File: config.mk
export PLATFORM = ihp-sg13g2
export DESIGN_NAME = ram_3d_reader_flat
export DESIGN_NICKNAME = d
export VERILOG_FILES = /design/src/rtl/ram_3d_pkg.sv /design/src/rtl/ram_3d_reader_if.sv /design/src/rtl/ram_3d_rd_fifo.sv /design/src/rtl/ram_3d_reader.sv /design/src/flat_wrapper.sv
export SDC_FILE = /design/constraint.sdc
export NUM_CORES = 1
export LEC_CHECK = 0
export ABC_AREA = 1
export BUFFER_PORTS_ARGS = -buffer_cell sg13g2_buf_2
export CAP_MARGIN = 0
export CORE_AREA = 35 35 332 335
export CTS_BUF_LIST = sg13g2_buf_2
export DETAILED_ROUTE_END_ITERATION = 10
export DIE_AREA = 0 0 367 370
export GPL_TIMING_DRIVEN = 0
export PLACE_DENSITY = 0.63
export SETUP_SLACK_MARGIN = 0.5
export SYNTH_ARGS = -nofsm -noshare
export SYNTH_HDL_FRONTEND = slang
export SYNTH_HIERARCHICAL = 1
export SYNTH_SLANG_ARGS = --single-unit
File: constraint.sdc
create_clock -name clk -period 4.7 [get_ports clk]
set_input_delay 0.235 -clock clk [delete_from_list [all_inputs] [get_ports clk]]
set_output_delay 0.235 -clock clk [all_outputs]
set_load 0.01 [all_outputs]
File: src/rtl/ram_3d_pkg.sv
// Shared types and constants for the 3D RAM reader: FSM state encoding and
// read-data FIFO sizing.
package ram_3d_pkg;

    typedef enum logic [1:0] {
        IDLE  = 2'd0,
        RUN   = 2'd1,
        DRAIN = 2'd2
    } state_t;

    localparam int unsigned FIFO_DEPTH = 2;
    localparam int unsigned FIFO_PTR_W = $clog2(FIFO_DEPTH);
    localparam int unsigned FIFO_CNT_W = $clog2(FIFO_DEPTH + 1);

endpackage

File: src/rtl/ram_3d_reader_if.sv
// Request, RAM-bank and output-stream signals of the 3D RAM reader.
// master: the reader itself; slave: the surrounding logic / RAM banks.
interface ram_3d_reader_if #(
    parameter int unsigned RAM_NUM = 10,
    parameter int unsigned WIDTH   = 16,
    parameter int unsigned ADDRESS = 10
);

    logic                               start;
    logic [ADDRESS-1:0]                 base_addr;
    logic [ADDRESS:0]                   length;
    logic                               busy;
    logic                               done;
    logic                               err;
    logic [RAM_NUM-1:0]                 ena;
    logic [RAM_NUM-1:0]                 wea;
    logic [RAM_NUM-1:0][ADDRESS-1:0]    addra;
    logic [RAM_NUM-1:0][WIDTH-1:0]      douta;
    logic                               out_valid;
    logic                               out_ready;
    logic [RAM_NUM-1:0][WIDTH-1:0]      out_data;
    logic                               out_last;

    modport master (
        input  start, base_addr, length, douta, out_ready,
        output busy, done, err, ena, wea, addra, out_valid, out_data, out_last
    );

    modport slave (
        output start, base_addr, length, douta, out_ready,
        input  busy, done, err, ena, wea, addra, out_valid, out_data, out_last
    );

endinterface

File: src/rtl/ram_3d_rd_fifo.sv
// Two-entry FIFO holding returned bank words plus the last-beat flag.
// The reader's issue credit guarantees push never occurs while full and
// pop only occurs while valid.
module ram_3d_rd_fifo
    import ram_3d_pkg::*;
#(
    parameter int unsigned W = 2
) (
    input  logic                  clk,
    input  logic                  rst,
    input  logic                  push,
    input  logic [W-1:0]          din,
    input  logic                  pop,
    output logic [W-1:0]          dout,
    output logic [FIFO_CNT_W-1:0] count,
    output logic                  valid
);

    logic [FIFO_DEPTH-1:0][W-1:0] mem_q;
    logic [FIFO_PTR_W-1:0]        wr_ptr_q;
    logic [FIFO_PTR_W-1:0]        rd_ptr_q;
    logic [FIFO_CNT_W-1:0]        count_q;

    // Storage, pointers and occupancy; reset empties the FIFO.
    always_ff @(posedge clk) begin
        if (!rst) begin
            mem_q    <= '0;
            wr_ptr_q <= '0;
            rd_ptr_q <= '0;
            count_q  <= '0;
        end else begin
            if (push) begin
                mem_q[wr_ptr_q] <= din;
                wr_ptr_q        <= wr_ptr_q + FIFO_PTR_W'(1);
            end
            if (pop) begin
                rd_ptr_q <= rd_ptr_q + FIFO_PTR_W'(1);
            end
            count_q <= count_q + FIFO_CNT_W'(push) - FIFO_CNT_W'(pop);
        end
    end

    assign dout  = mem_q[rd_ptr_q];
    assign count = count_q;
    assign valid = (count_q != '0);

endmodule

File: src/rtl/ram_3d_reader.sv
// Reads length consecutive words from RAM_NUM banks in lockstep and streams
// them out as ready/valid beats through a 2-entry FIFO.
// Optional feature: define RAM_3D_READER_WRAP_EN to let a request run past the
// top of the address space and wrap to 0; otherwise such requests pulse err.
module ram_3d_reader
    import ram_3d_pkg::*;
#(
    parameter int unsigned RAM_NUM = 10,
    parameter int unsigned WIDTH   = 16,
    parameter int unsigned ADDRESS = 10
) (
    input  logic          clk,
    input  logic          rst,
    ram_3d_reader_if.master bus
);

    localparam int unsigned DATA_W = RAM_NUM * WIDTH;
    localparam int unsigned FIFO_W = DATA_W + 1;
    localparam int unsigned LEN_W  = ADDRESS + 1;
`ifndef RAM_3D_READER_WRAP_EN
    localparam int unsigned SUM_W  = ADDRESS + 2;
    localparam logic [SUM_W-1:0] SPAN = SUM_W'(1) << ADDRESS;
`endif

    state_t                 state_q, state_d;
    logic [ADDRESS-1:0]     addr_q, addr_d;
    logic [LEN_W-1:0]       len_q, len_d;
    logic [LEN_W-1:0]       beat_q, beat_d;
    logic                   inflight_q, inflight_last_q;
    logic                   done_zero_q, err_q;
    logic                   req_ok, req_zero, req_bad;
    logic                   issue, issue_last, pop, drain_done;
    logic [2:0]             occupancy;
    logic [FIFO_CNT_W-1:0]  fifo_count;
    logic [FIFO_W-1:0]      fifo_head;
    logic                   fifo_valid;

    // Request decode, issue credit and last-beat detection.
    always_comb begin
        req_zero   = (state_q == IDLE) && bus.start && (bus.length == '0);
`ifdef RAM_3D_READER_WRAP_EN
        req_bad    = 1'b0;
`else
        req_bad    = (state_q == IDLE) && bus.start && (bus.length != '0) &&
                     ((SUM_W'(bus.base_addr) + SUM_W'(bus.length)) > SPAN);
`endif
        req_ok     = (state_q == IDLE) && bus.start && (bus.length != '0) && !req_bad;
        pop        = fifo_valid && bus.out_ready;
        occupancy  = 3'(fifo_count) + 3'(inflight_q) - 3'(pop);
        issue      = (state_q == RUN) && (occupancy < 3'd2);
        issue_last = (beat_q == (len_q - LEN_W'(1)));
        drain_done = (state_q == DRAIN) && pop && fifo_head[FIFO_W-1];
    end

    // FSM state register.
    always_ff @(posedge clk) begin
        if (!rst) begin
            state_q <= IDLE;
        end else begin
            state_q <= state_d;
        end
    end

    // Next state plus address / beat counter updates.
    always_comb begin
        state_d = state_q;
        addr_d  = addr_q;
        len_d   = len_q;
        beat_d  = beat_q;
        case (state_q)
            IDLE: begin
                if (req_ok) begin
                    state_d = RUN;
                    addr_d  = bus.base_addr;
                    len_d   = bus.length;
                    beat_d  = '0;
                end
            end
            RUN: begin
                if (issue) begin
                    addr_d = addr_q + ADDRESS'(1);
                    beat_d = beat_q + LEN_W'(1);
                    if (issue_last) begin
                        state_d = DRAIN;
                    end
                end
            end
            DRAIN: begin
                if (drain_done) begin
                    state_d = IDLE;
                end
            end
            default: state_d = IDLE;
        endcase
    end

    // Datapath registers: counters, read-in-flight tracking, pulse sources.
    always_ff @(posedge clk) begin
        if (!rst) begin
            addr_q          <= '0;
            len_q           <= '0;
            beat_q          <= '0;
            inflight_q      <= 1'b0;
            inflight_last_q <= 1'b0;
            done_zero_q     <= 1'b0;
            err_q           <= 1'b0;
        end else begin
            addr_q          <= addr_d;
            len_q           <= len_d;
            beat_q          <= beat_d;
            inflight_q      <= issue;
            inflight_last_q <= issue && issue_last;
            done_zero_q     <= req_zero;
            err_q           <= req_bad;
        end
    end

    ram_3d_rd_fifo #(
        .W (FIFO_W)
    ) u_fifo (
        .clk   (clk),
        .rst   (rst),
        .push  (inflight_q),
        .din   ({inflight_last_q, bus.douta}),
        .pop   (pop),
        .dout  (fifo_head),
        .count (fifo_count),
        .valid (fifo_valid)
    );

    // Outputs forced to zero while reset is asserted.
    assign bus.busy      = rst && (state_q != IDLE);
    assign bus.done      = rst && (done_zero_q || drain_done);
    assign bus.err       = rst && err_q;
    assign bus.ena       = {RAM_NUM{rst && issue}};
    assign bus.wea       = '0;
    assign bus.out_valid = rst && fifo_valid;
    assign bus.out_last  = rst && fifo_head[FIFO_W-1];
    assign bus.out_data  = rst ? fifo_head[DATA_W-1:0] : '0;

    // Every bank sees the same address.
    always_comb begin
        bus.addra = '0;
        for (int i = 0; i < RAM_NUM; i++) begin
            bus.addra[i] = rst ? addr_q : '0;
        end
    end

endmodule
File: src/flat_wrapper.sv
// flat-port wrapper written by rule: the top's interface ports become plain ports
module ram_3d_reader_flat import ram_3d_pkg::*;
#(
    parameter int unsigned RAM_NUM = 10,
    parameter int unsigned WIDTH   = 16,
    parameter int unsigned ADDRESS = 10
)
  (clk, rst, bus_start, bus_base_addr, bus_length, bus_douta, bus_out_ready, bus_busy, bus_done, bus_err, bus_ena, bus_wea, bus_addra, bus_out_valid, bus_out_data, bus_out_last);
  ram_3d_reader_if #(.RAM_NUM(RAM_NUM), .WIDTH(WIDTH), .ADDRESS(ADDRESS)) bus_i ();
  input  logic clk;
  input  logic rst;
  input wire logic [$bits(bus_i.start)-1:0] bus_start;
  input wire logic [$bits(bus_i.base_addr)-1:0] bus_base_addr;
  input wire logic [$bits(bus_i.length)-1:0] bus_length;
  input wire logic [$bits(bus_i.douta)-1:0] bus_douta;
  input wire logic [$bits(bus_i.out_ready)-1:0] bus_out_ready;
  output wire logic [$bits(bus_i.busy)-1:0] bus_busy;
  output wire logic [$bits(bus_i.done)-1:0] bus_done;
  output wire logic [$bits(bus_i.err)-1:0] bus_err;
  output wire logic [$bits(bus_i.ena)-1:0] bus_ena;
  output wire logic [$bits(bus_i.wea)-1:0] bus_wea;
  output wire logic [$bits(bus_i.addra)-1:0] bus_addra;
  output wire logic [$bits(bus_i.out_valid)-1:0] bus_out_valid;
  output wire logic [$bits(bus_i.out_data)-1:0] bus_out_data;
  output wire logic [$bits(bus_i.out_last)-1:0] bus_out_last;
  assign bus_i.start = bus_start;
  assign bus_i.base_addr = bus_base_addr;
  assign bus_i.length = bus_length;
  assign bus_i.douta = bus_douta;
  assign bus_i.out_ready = bus_out_ready;
  assign bus_busy = bus_i.busy;
  assign bus_done = bus_i.done;
  assign bus_err = bus_i.err;
  assign bus_ena = bus_i.ena;
  assign bus_wea = bus_i.wea;
  assign bus_addra = bus_i.addra;
  assign bus_out_valid = bus_i.out_valid;
  assign bus_out_data = bus_i.out_data;
  assign bus_out_last = bus_i.out_last;
  ram_3d_reader #(.RAM_NUM(RAM_NUM), .WIDTH(WIDTH), .ADDRESS(ADDRESS)) u_core (.clk(clk), .rst(rst), .bus(bus_i));
endmodule
==> impl_results.md, run 1 <==
- Nets: ~3800
- Worst slew pin tran: 798 ps
- Tapcell Cnt: 0
- I/O pins: 470
- DPL Wire Length: 92600 µm
- Avg WL per Cell: 31.3 µm
- Routed wl Metal3: roughly 55000 µm
- Num CTS Buffers: approximately 110
- I/O Buffers: 458
- Most frequent cell after synthesis: inv_1
- Clock Sinks: about 360
- Drt total wl: 116000 µm
- Worst-path clk slew: 60 ps
- CTS tree: built
- PnR Total Power: 8.84 mW
- Final worst-path cycle share: 0.549
- Post-Syn Area per Cell: approximately 16 µm²
- Slew Limit Fails: 0
- Family with the most delay on the worst path: buffers and inverters
- Initial DRC Count: ~1100
- Critical Path, Cell by Cell: buf_4, buf_1, buf_8, buf_1, buf_4, buf_1, mux2_1, nand2_1, inv_1, buf_2
- Slowest-stage cell, CP: buf_1
- Final min period: 2580 ps
- Fmax: roughly 390 MHz
- H-tree depth: 4
- WHS: 90.8 ps
- Number of vias per cell: around 5.3
- Overflow after GRT: 0
- Tot GR Track Use: 0.107
- Pre-CTS WS: 2090 ps
- Critical path type: flip-flop to output pin
- Share of cells above drive strength 1: 0.199
- Placed cells: around 3400
- Global-route wire length before repair: ~160000 µm
- Leak: 2670 nW
- RSZ-0062 raised after global routing: false
- Die W: between 300 and 400 µm
- Max_slew headroom: 0.682
- Core Box Area: 87500 µm²
- Top cell type's share of synthesized area: 0.486
- Total count of hold-check failures in the final report: 0
- Total vias in the final route: 19497
- Yosys cell types: 32
- Die Ht: 370 µm
- CP peak stage delay: 290 ps
- Metal2 Wirelength: 58700 µm
- Routability Congestion: 0.625
- Clk buf depth: 3
- Clock Skews: 32.3 ps
- Synth warn: 5
- Area grow syn2layout: 34.0%
- Vias in the first global route: 20141
- Syn Std Cell Area: 36700 µm²
- Initial core utilization: 0.419
- WL Metal4: 2690 µm
- Max-fanout violation count: 2
- Num rows: 78
- Pwr/cell area: 180 nW/µm²
- Buf/Inv on CP: 8
- Router iterations before antenna repair: 4
- Worst Path Arrival: around 2400 ps
- Ys flop type: dfrbpq_1
- Crit-path max FO: 8
- Post-route antenna net violation count: 0
- Max-Cap Viols: 0
- Status: finished with violations
- Clock root cell: buf_2
- Non-filler cells, final: 3711
- Register bit count reported by yosys: roughly 360
- Synth area leaders: dfrbpq_1, a21oi_1, o21ai_1
- Die footprint: between 100000 and 150000 µm²
- Initial antenna violation count: 0
- Hold Path Class: primary input to flip-flop
- Fill cells: 4954
- Final core utilization: 0.562
- Element type at the critical path start: flip-flop
- Top Metal Used: Metal5
- Commonest cells post-synth: inv_1, dfrbpq_1, a21oi_1, o21ai_1, nand2_1
- DP Area: 44800 µm²
- VDD IR-drop max: 3.39 mV
- Synth area leader: dfrbpq_1
- Clk Latency, worst-skew pair: 580 ps
- Critical path capture point type: output pin
- Final setup vio count: 0
- Final Cell Area: just under 50000 µm²
- Failing checks: max-fanout violations
- Mapped Cells: approximately 2400
- DRC viols: 0
- Setup TNS: 0 ps
- Required @ worst endpoint: about 4500 ps
- Sequential cell area fraction in the yosys report: 0.486
- CTS resizes: 0
- Final setup margin: around 2100 ps
- Largest net degree at the start of global routing: 17
- Most frequent CP cell: buf_1
[final timing paths]
check	end	startpoint	slack (ps)	cells after the start
max	bus_out_data[121]	u_core/u_fifo/rd_ptr_q	2120	10
min	u_core/addr_q[7]	bus_base_addr[7]	90	7
max reg2reg	u_core/state_q[1]	u_core/len_q[0]	2570	20
min reg2reg	u_core/beat_q[4]	u_core/beat_q[4]	320	2
[sequential cells by signal, summed over array words and instances, names as in the netlist]
register,cells
u_core/state_q,2
u_core/u_fifo/mem_q,322
u_core/u_fifo/rd_ptr_q,1
u_core/inflight_q,1
u_core/inflight_last_q,1
u_core/beat_q,11
u_core/done_zero_q,1
u_core/addr_q,10
u_core/u_fifo/wr_ptr_q,1
u_core/err_q,1
u_core/u_fifo/count,2
u_core/len_q,11
[power breakdown]
| part | switching [mW] | internal (mW) |
|---|---|---|
| Clock | 0.855 | 0.515 |
| Sequential | 0.158 | 4.70 |
| Combinational | 1.37 | 1.24 |
| Total | 2.38 | 6.46 |
[worst min-delay path, stage by stage]
cell     delay, ps
buf_2           60
inv_1           70
nor2_1          70
a21oi_1         40
nand4_1         40
nand2_1         50
nor2_1          50
[cells by family after synthesis]
kind of cell / count (synthesis) / synth area share
multiplexers: 161 / 0.0796
AND/OR/NAND/NOR: 417 / 0.0899
other: 3 / 0.000594
AO/OA/AOI/OAI: 703 / 0.174
XOR/XNOR: 34 / 0.0135
buffers and inverters: 669 / 0.156
flip-flops: 364 / 0.486
[final cells by class]
type | instances | area [µm²] | area share
tie | 374 | 2710 | 0.0552
clock buffer | 113 | 1030 | 0.0209
antenna | 1 | 5.44 | 0.000111
multi-input combinational | 1315 | 13100 | 0.266
sequential | 364 | 17800 | 0.363
buffer | 272 | 3570 | 0.0726
inverter | 397 | 2170 | 0.0441
timing repair buffer | 812 | 8380 | 0.171
clock inverter | 63 | 370 | 0.00753
[per-layer routing]
metal,GRT usage,vias up
Metal5,0,-
Metal4,0.000643,8
Metal3,0.181,407
Metal2,0.253,9038
Metal1,-,10044
[timing repair]
item                                   in CTS  in global routing
setup buffers                               0                  0
endpoints found under the hold margin     338                  6
hold buffers                              179                  4
[layout by cell type (no fill, tap or decap), drive strengths merged]
master and instances:
tielo 10, nor4 3, mux2 161, xor2 11, nand3 19, o21ai 341
nand4 17, a21oi 361, nand3b 2, nor2b 15, a22oi 1, nand2 271
antennanp 1, inv 460, nor3 8, tiehi 364, or4 1, buf 1014
dfrbpq 364, nor2 74, nand2b 4, xnor2 23, and2 3, dlygate4sd3 183
Note: power is estimated with default switching activity, not from simulation.
==> run 2: changes to the inputs <==
==> constraint.sdc (replaced) <==
create_clock -name clk -period 2.6 [get_ports clk]
set_input_delay 0.13 -clock clk [delete_from_list [all_inputs] [get_ports clk]]
set_output_delay 0.13 -clock clk [all_outputs]
set_load 0.01 [all_outputs]
==> run 2 against run 1 <==
The run still ends with max-fanout violations unresolved; setup slack got worse by 1600 ps; critical path depth rose by 11; register-to-register slack got worse by 2000 ps; utilization rose by 1.1 points; sequential share of layout area fell by 0.69 points; first-iteration DRC count rose by 8.9%; sequential cell count did not move; power rose by 83%; routed wire length rose by 1.8%.
==> impl_results.md, run 2 (synthesized netlist as in run 1, its figures left out) <==
- Core Box Area: 87500 µm² (unchanged)
- Clock Skews: 32.6 ps (+0.235 ps)
- Worst slew pin tran: 529 ps (-270 ps)
- Required @ worst endpoint: 3060 ps (-1410 ps)
- Fill cells: 4857 (-2.0%)
- Die footprint: 136000 µm² (unchanged)
- Max-fanout violation count: 1 (-1)
- I/O pins: 470 (unchanged)
- Hold Path Class: primary input to flip-flop
- Largest net degree at the start of global routing: 17 (unchanged)
- Initial antenna violation count: 0 (unchanged)
- Top reg by flops: u_core/u_fifo/mem_q
- Initial DRC Count: 1171 (+8.9%)
- Final min period: 2060 ps
- Failing checks: max-fanout violations
- H-tree depth: 4 (unchanged)
- DPL Wire Length: 92600 µm (unchanged)
- Area grow syn2layout: 36.7%
- Number of vias per cell: 5.29 (+0.73%)
- RSZ-0062 raised after global routing: true
- Clock Sinks: 364 (unchanged)
- Crit-path max FO: 8 (unchanged)
- Critical path capture point type: flip-flop
- Max reg flops: 322 (unchanged)
- Status: finished with violations
- Tot GR Track Use: 0.107 (+0.000324)
- Clk buf depth: 3 (unchanged)
- Router iterations before antenna repair: 5 (+1)
- Final setup vio count: 0 (unchanged)
- Overflow after GRT: 0 (unchanged)
- Max-Cap Viols: 0 (unchanged)
- Clock root cell: buf_2
- Drt total wl: 118000 µm (+1.8%)
- Share of cells above drive strength 1: 0.208 (+0.00889)
- Final worst-path cycle share: 0.793
- I/O Buffers: 458 (unchanged)
- Setup TNS: 0 ps (unchanged)
- Nets: 3878 (+1.3%)
- Global-route wire length before repair: 163000 µm (+0.35%)
- Die Ht: 370 µm (unchanged)
- Avg WL per Cell: 31.4 µm (+0.55%)
- Clk Latency, worst-skew pair: 580 ps (about the same)
- Worst Path Arrival: 2520 ps (+170 ps)
- Slew Limit Fails: 0 (unchanged)
- Worst-path clk slew: 60 ps (about the same)
- Commonest non-fill, non-tap cell in the layout: buf_2
- Critical path type: primary input to flip-flop
- VDD IR-drop max: 6.33 mV (+87%)
- Die W: 367 µm (unchanged)
- Num CTS Buffers: 109 (unchanged)
- Max_slew headroom: 0.789 (+0.108)
- Post-route antenna net violation count: 0 (unchanged)
- Final core utilization: 0.573 (+0.0112)
- CTS tree: built
- Num rows: 78 (unchanged)
- Fmax: 485 MHz
- Largest registers: u_core/u_fifo/mem_q x322, u_core/beat_q x11, u_core/len_q x11
- Total vias in the final route: 19888 (+2.0%)
- Initial core utilization: 0.419 (unchanged)
- Most frequent cells in the layout: buf_2, inv_1, tiehi
- Routability Congestion: 0.625 (unchanged)
- Pwr/cell area: 323 nW/µm² (+80%)
- DRC viols: 0 (unchanged)
- Tapcell Cnt: 0 (unchanged)
- Element type at the critical path start: primary input
- Diode count: 0 (-1)
- Total count of hold-check failures in the final report: 0 (unchanged)
- Vias in the first global route: 20200 (+0.29%)
- Leak: 2640 nW (-1.1%)
==> run 2: changes by cell type in the layout (fill, tap and decap cells not counted), moves of 3 or more <==
cell / change
dlygate4sd3_1: +38
buf_8: +9
buf_4: +11
inv_1: -3
nor3_2: +3
buf_1: -18
dfrbpq_2: +5
nor3_1: -3
inv_2: +3
dfrbpq_1: -5
buf_2: +8
==> run 2: worst max-delay path, stage by stage <==
cell and delay (ps):
dlygate4sd3_1 350, buf_2 110, xor2_1 160, nand2_2 90
nand3_1 60, nand3_1 130, nand2_2 60, nand3_1 110
nor2b_1 110, nor2_2 50, nand2_1 70, nor2_2 70
nand2_2 50, nand2_2 50, nand2_2 90, inv_1 90
buf_2 100, buf_2 120, o21ai_1 80, a21oi_1 70
dlygate4sd3_1 370
==> run 2: layout make-up <==
type	count	area [µm²]	share of cell area
plain buffers	272	3580	0.0714
clock buffers	113	1030	0.0204
clock inverters	63	370	0.00738
inverters	397	2170	0.0434
multi-input cells	1315	13100	0.262
flip-flops and latches	364	17800	0.356
tie cells	374	2710	0.0541
repair buffers	860	9310	0.186
==> run 2: final timing paths <==
check / from / end / slack, ps / cells after the start
hold / removal: rst / u_core/u_fifo/count[0] / 100 / 4
hold reg to reg: u_core/beat_q[4] / u_core/beat_q[4] / 320 / 2
setup reg to reg: u_core/len_q[2] / u_core/state_q[1] / 600 / 21
setup / recovery: bus_base_addr[3] / u_core/len_q[8] / 540 / 21
==> run 2: routing by layer <==
layer	up-vias	track usage	routed length, µm
Metal1	10142	-	-
Metal2	9235	0.255	60100
Metal3	501	0.181	55100
Metal4	10	0.000674	2920
Metal5	-	0	30
==> run 2: power breakdown <==
part           total [mW]  switching, mW  internal (mW)
Combinational        4.94           2.54           2.40
Sequential           8.79          0.286           8.50
Clock                2.48           1.55          0.931
Total                16.2           4.37           11.8
==> run 2: metrics by stage <==
step                cells  total power [mW]  cell area (µm²)  worst slack [ps]  hold WS [ps]
global route         3758              16.9            50100               387         -12.0
floorplan            2722              11.6            39400               837           229
global placement     3180              13.0            43500               460           300
CTS                  3720              16.0            49400               487          37.7
finish               3758              16.2            50100               539           102
detailed placement   3351              13.4            44800              90.8           300
==> run 2: timing repair <==
item,in CTS,in global routing
hold buffers,191,30
resized for setup,20,45
endpoints found under the setup margin,131,156
pin swaps,0,5
hold endpoints to repair,347,44
setup buffers,2,8
==> run 3: changes to the inputs <==
==> constraint.sdc (replaced) <==
create_clock -name clk -period 1.9 [get_ports clk]
set_input_delay 0.095 -clock clk [delete_from_list [all_inputs] [get_ports clk]]
set_output_delay 0.095 -clock clk [all_outputs]
set_load 0.01 [all_outputs]
==> run 3 against run 2 <==
The flow finishes with violations (max-fanout violations, negative setup slack); combinational power is 100% higher; global-route usage is 0.26 points higher; non-clock buffer count is 190 higher; clock skew is 20 ps higher; sequential cell count stayed put; first-iteration DRC count is 23% higher; register-to-register slack worse by 630 ps; critical path type is now flip-flop to flip-flop.
==> impl_results.md, run 3 (synthesized netlist as in run 1, its figures left out) <==
- Worst-path clk slew: 70 ps (about the same)
- Leak: 2420 nW (-8.1%)
- Tapcell Cnt: 0 (unchanged)
- Avg WL per Cell: 32.9 µm (+4.7%)
- Reg-to-reg setup timing slack: -30 ps (-630 ps)
- Pre-CTS WS: -560 ps (-651 ps)
- Initial DRC Count: 1444 (+23%)
- Die Ht: 370 µm (unchanged)
- DPL Wire Length: 92400 µm (-0.25%)
- Core Box Area: 87500 µm² (unchanged)
- Hold Path Class: primary input to flip-flop
- Max-fanout violation count: 1 (unchanged)
- Max_slew headroom: 0.860 (+0.0712)
- Tot GR Track Use: 0.110 (+0.00261)
- Clock Sinks: 364 (unchanged)
- Reg-to-Reg End: u_core/state_q[1]
- RR Startpoint: u_core/len_q[0]
- Final min period: 1930 ps
- Nets: 4067 (+4.9%)
- Post-route antenna net violation count: 0 (unchanged)
- Most frequent cells in the layout: buf_2, tiehi, a21oi_1
- Final setup vio count: 1 (+1)
- Area grow syn2layout: 57.8%
- Top reg by flops: u_core/u_fifo/mem_q
- Drt total wl: 129000 µm (+9.5%)
- RSZ-0062 raised after global routing: true
- Router iterations before antenna repair: 5 (unchanged)
- Share of cells above drive strength 1: 0.313 (+0.104)
- Final worst-path cycle share: 1.02
- Initial core utilization: 0.419 (unchanged)
- I/O pins: 470 (unchanged)
- Worst Path Arrival: 2430 ps (-90 ps)
- R2R depth: 20 (-4.8%)
- Vias in the first global route: 20987 (+3.9%)
- Total count of hold-check failures in the final report: 0 (unchanged)
- Non-filler cells, final: 3933 (+4.7%)
- Fmax: 518 MHz
- Num rows: 78 (unchanged)
- Critical path type: flip-flop to flip-flop
- Clk buf depth: 3 (unchanged)
- I/O Buffers: 458 (unchanged)
- Element type at the critical path start: flip-flop
- Max reg flops: 322 (unchanged)
- Final setup margin: -30.5 ps (-570 ps)
- Hold endpoint: u_core/u_fifo/mem_q[44]
- Largest net degree at the start of global routing: 17 (unchanged)
- Num CTS Buffers: 108 (-0.92%)
- Status: finished with violations
- Failing checks: max-fanout violations, negative setup slack
- Initial antenna violation count: 1 (+1)
- Crit-path max FO: 3 (-5)
- Hold Startpoint: bus_douta[44]
- Commonest non-fill, non-tap cell in the layout: buf_2
- VDD IR-drop max: 12.7 mV (+100%)
- Diode count: 0 (unchanged)
- Die footprint: 136000 µm² (unchanged)
- Placed cells: 3351 (unchanged)
- Slew Limit Fails: 0 (unchanged)
- Total vias in the final route: 21406 (+7.6%)
- H-tree depth: 4 (unchanged)
- Worst Hold Depth: 4 (unchanged)
- Clock root cell: buf_2
- Worst slew pin tran: 350 ps (-178 ps)
- DRC viols: 0 (unchanged)
- Number of vias per cell: 5.44 (+2.8%)
- Routability Congestion: 0.629 (+0.58%)
- Largest registers: u_core/u_fifo/mem_q x322, u_core/beat_q x11, u_core/len_q x11
- Clock Skews: 52.5 ps (+19.9 ps)
- Critical path capture point type: flip-flop
- Die W: 367 µm (unchanged)
- Setup TNS: -30.5 ps (-30.5 ps)
- Clk Latency, worst-skew pair: 610 ps (+30 ps)
- CTS tree: built
- Max-Cap Viols: 0 (unchanged)
- Pwr/cell area: 442 nW/µm² (+37%)
- Global-route wire length before repair: 168000 µm (+2.8%)
- Required @ worst endpoint: 2400 ps (-660 ps)
- Overflow after GRT: 0 (unchanged)
run 3: what timing repair did:
item / CTS / global route
setup endpoints to repair: 532 / 508
setup buffers: 63 / 62
pin swaps: 20 / 41
hold endpoints to repair: 350 / 181
gates resized for setup: 422 / 406
hold buffers: 194 / 102
run 3: cell type report:
cell class	count	area [µm²]
Multi-Input combinational cell	1315	13800
Timing Repair Buffer	1050	15500
Tie cell	374	2710
Clock inverter	45	259
Buffer	272	4290
Clock buffer	116	1050
Sequential cell	364	17900
Fill cell	4184	29600
Inverter	397	2460
run 3: where the power goes:
group	internal [mW]	switching, mW
clock	1.27	2.12
sequential	11.6	0.389
combinational	5.83	4.32
total	18.7	6.83
run 3: worst max-delay path by stage:
stage / startpoint / end / slack (ps) / depth (start not counted)
2_1_floorplan: bus_base_addr[0] / u_core/addr_q[1] / 180 / 23
3_3_place_gp: bus_length[0] / u_core/addr_q[3] / -130 / 23
3_5_place_dp: bus_length[0] / u_core/addr_q[4] / -560 / 26
4_1_cts: u_core/len_q[2] / u_core/state_q[1] / 30 / 20
5_1_grt: u_core/len_q[0] / u_core/state_q[1] / -230 / 20
6_report: u_core/len_q[0] / u_core/state_q[1] / -30 / 20
run 3: critical path, cell delays in order, from the launching register on:
cell and delay [ps]:
dfrbpq_2 200, nor3_2 140, inv_2 60, nor2_2 80
inv_2 40, nor2_2 70, inv_2 40, nor2_2 70
inv_2 40, nor3_2 80, nand2b_1 90, buf_1 80
buf_2 70, nor3_2 70, a21oi_1 50, nand3b_1 190
a22oi_1 140, nand3_1 150, buf_1 110, nor2_1 50
nor2_1 40
run 3: stage by stage:
stage	power (mW)	hold slack [ps]	util	instance area, µm²
after floorplan	16.0	194	-	39400
after global placement	17.9	275	0.498	43600
after detailed placement	18.3	274	0.512	44800
after CTS	23.4	6.76	0.603	52800
after global routing	26.5	-28.4	0.662	57900
final	25.6	62.2	0.662	57900
run 3: routing by layer:
layer   wire length (µm)  vias up  part of all wire  track usage
Metal1                 -    10498                 -            -
Metal2             65900    10034              0.51        0.260
Metal3             56700      860              0.44        0.183
Metal4              6660       14             0.051      0.00368
Metal5               162        -            0.0013            0
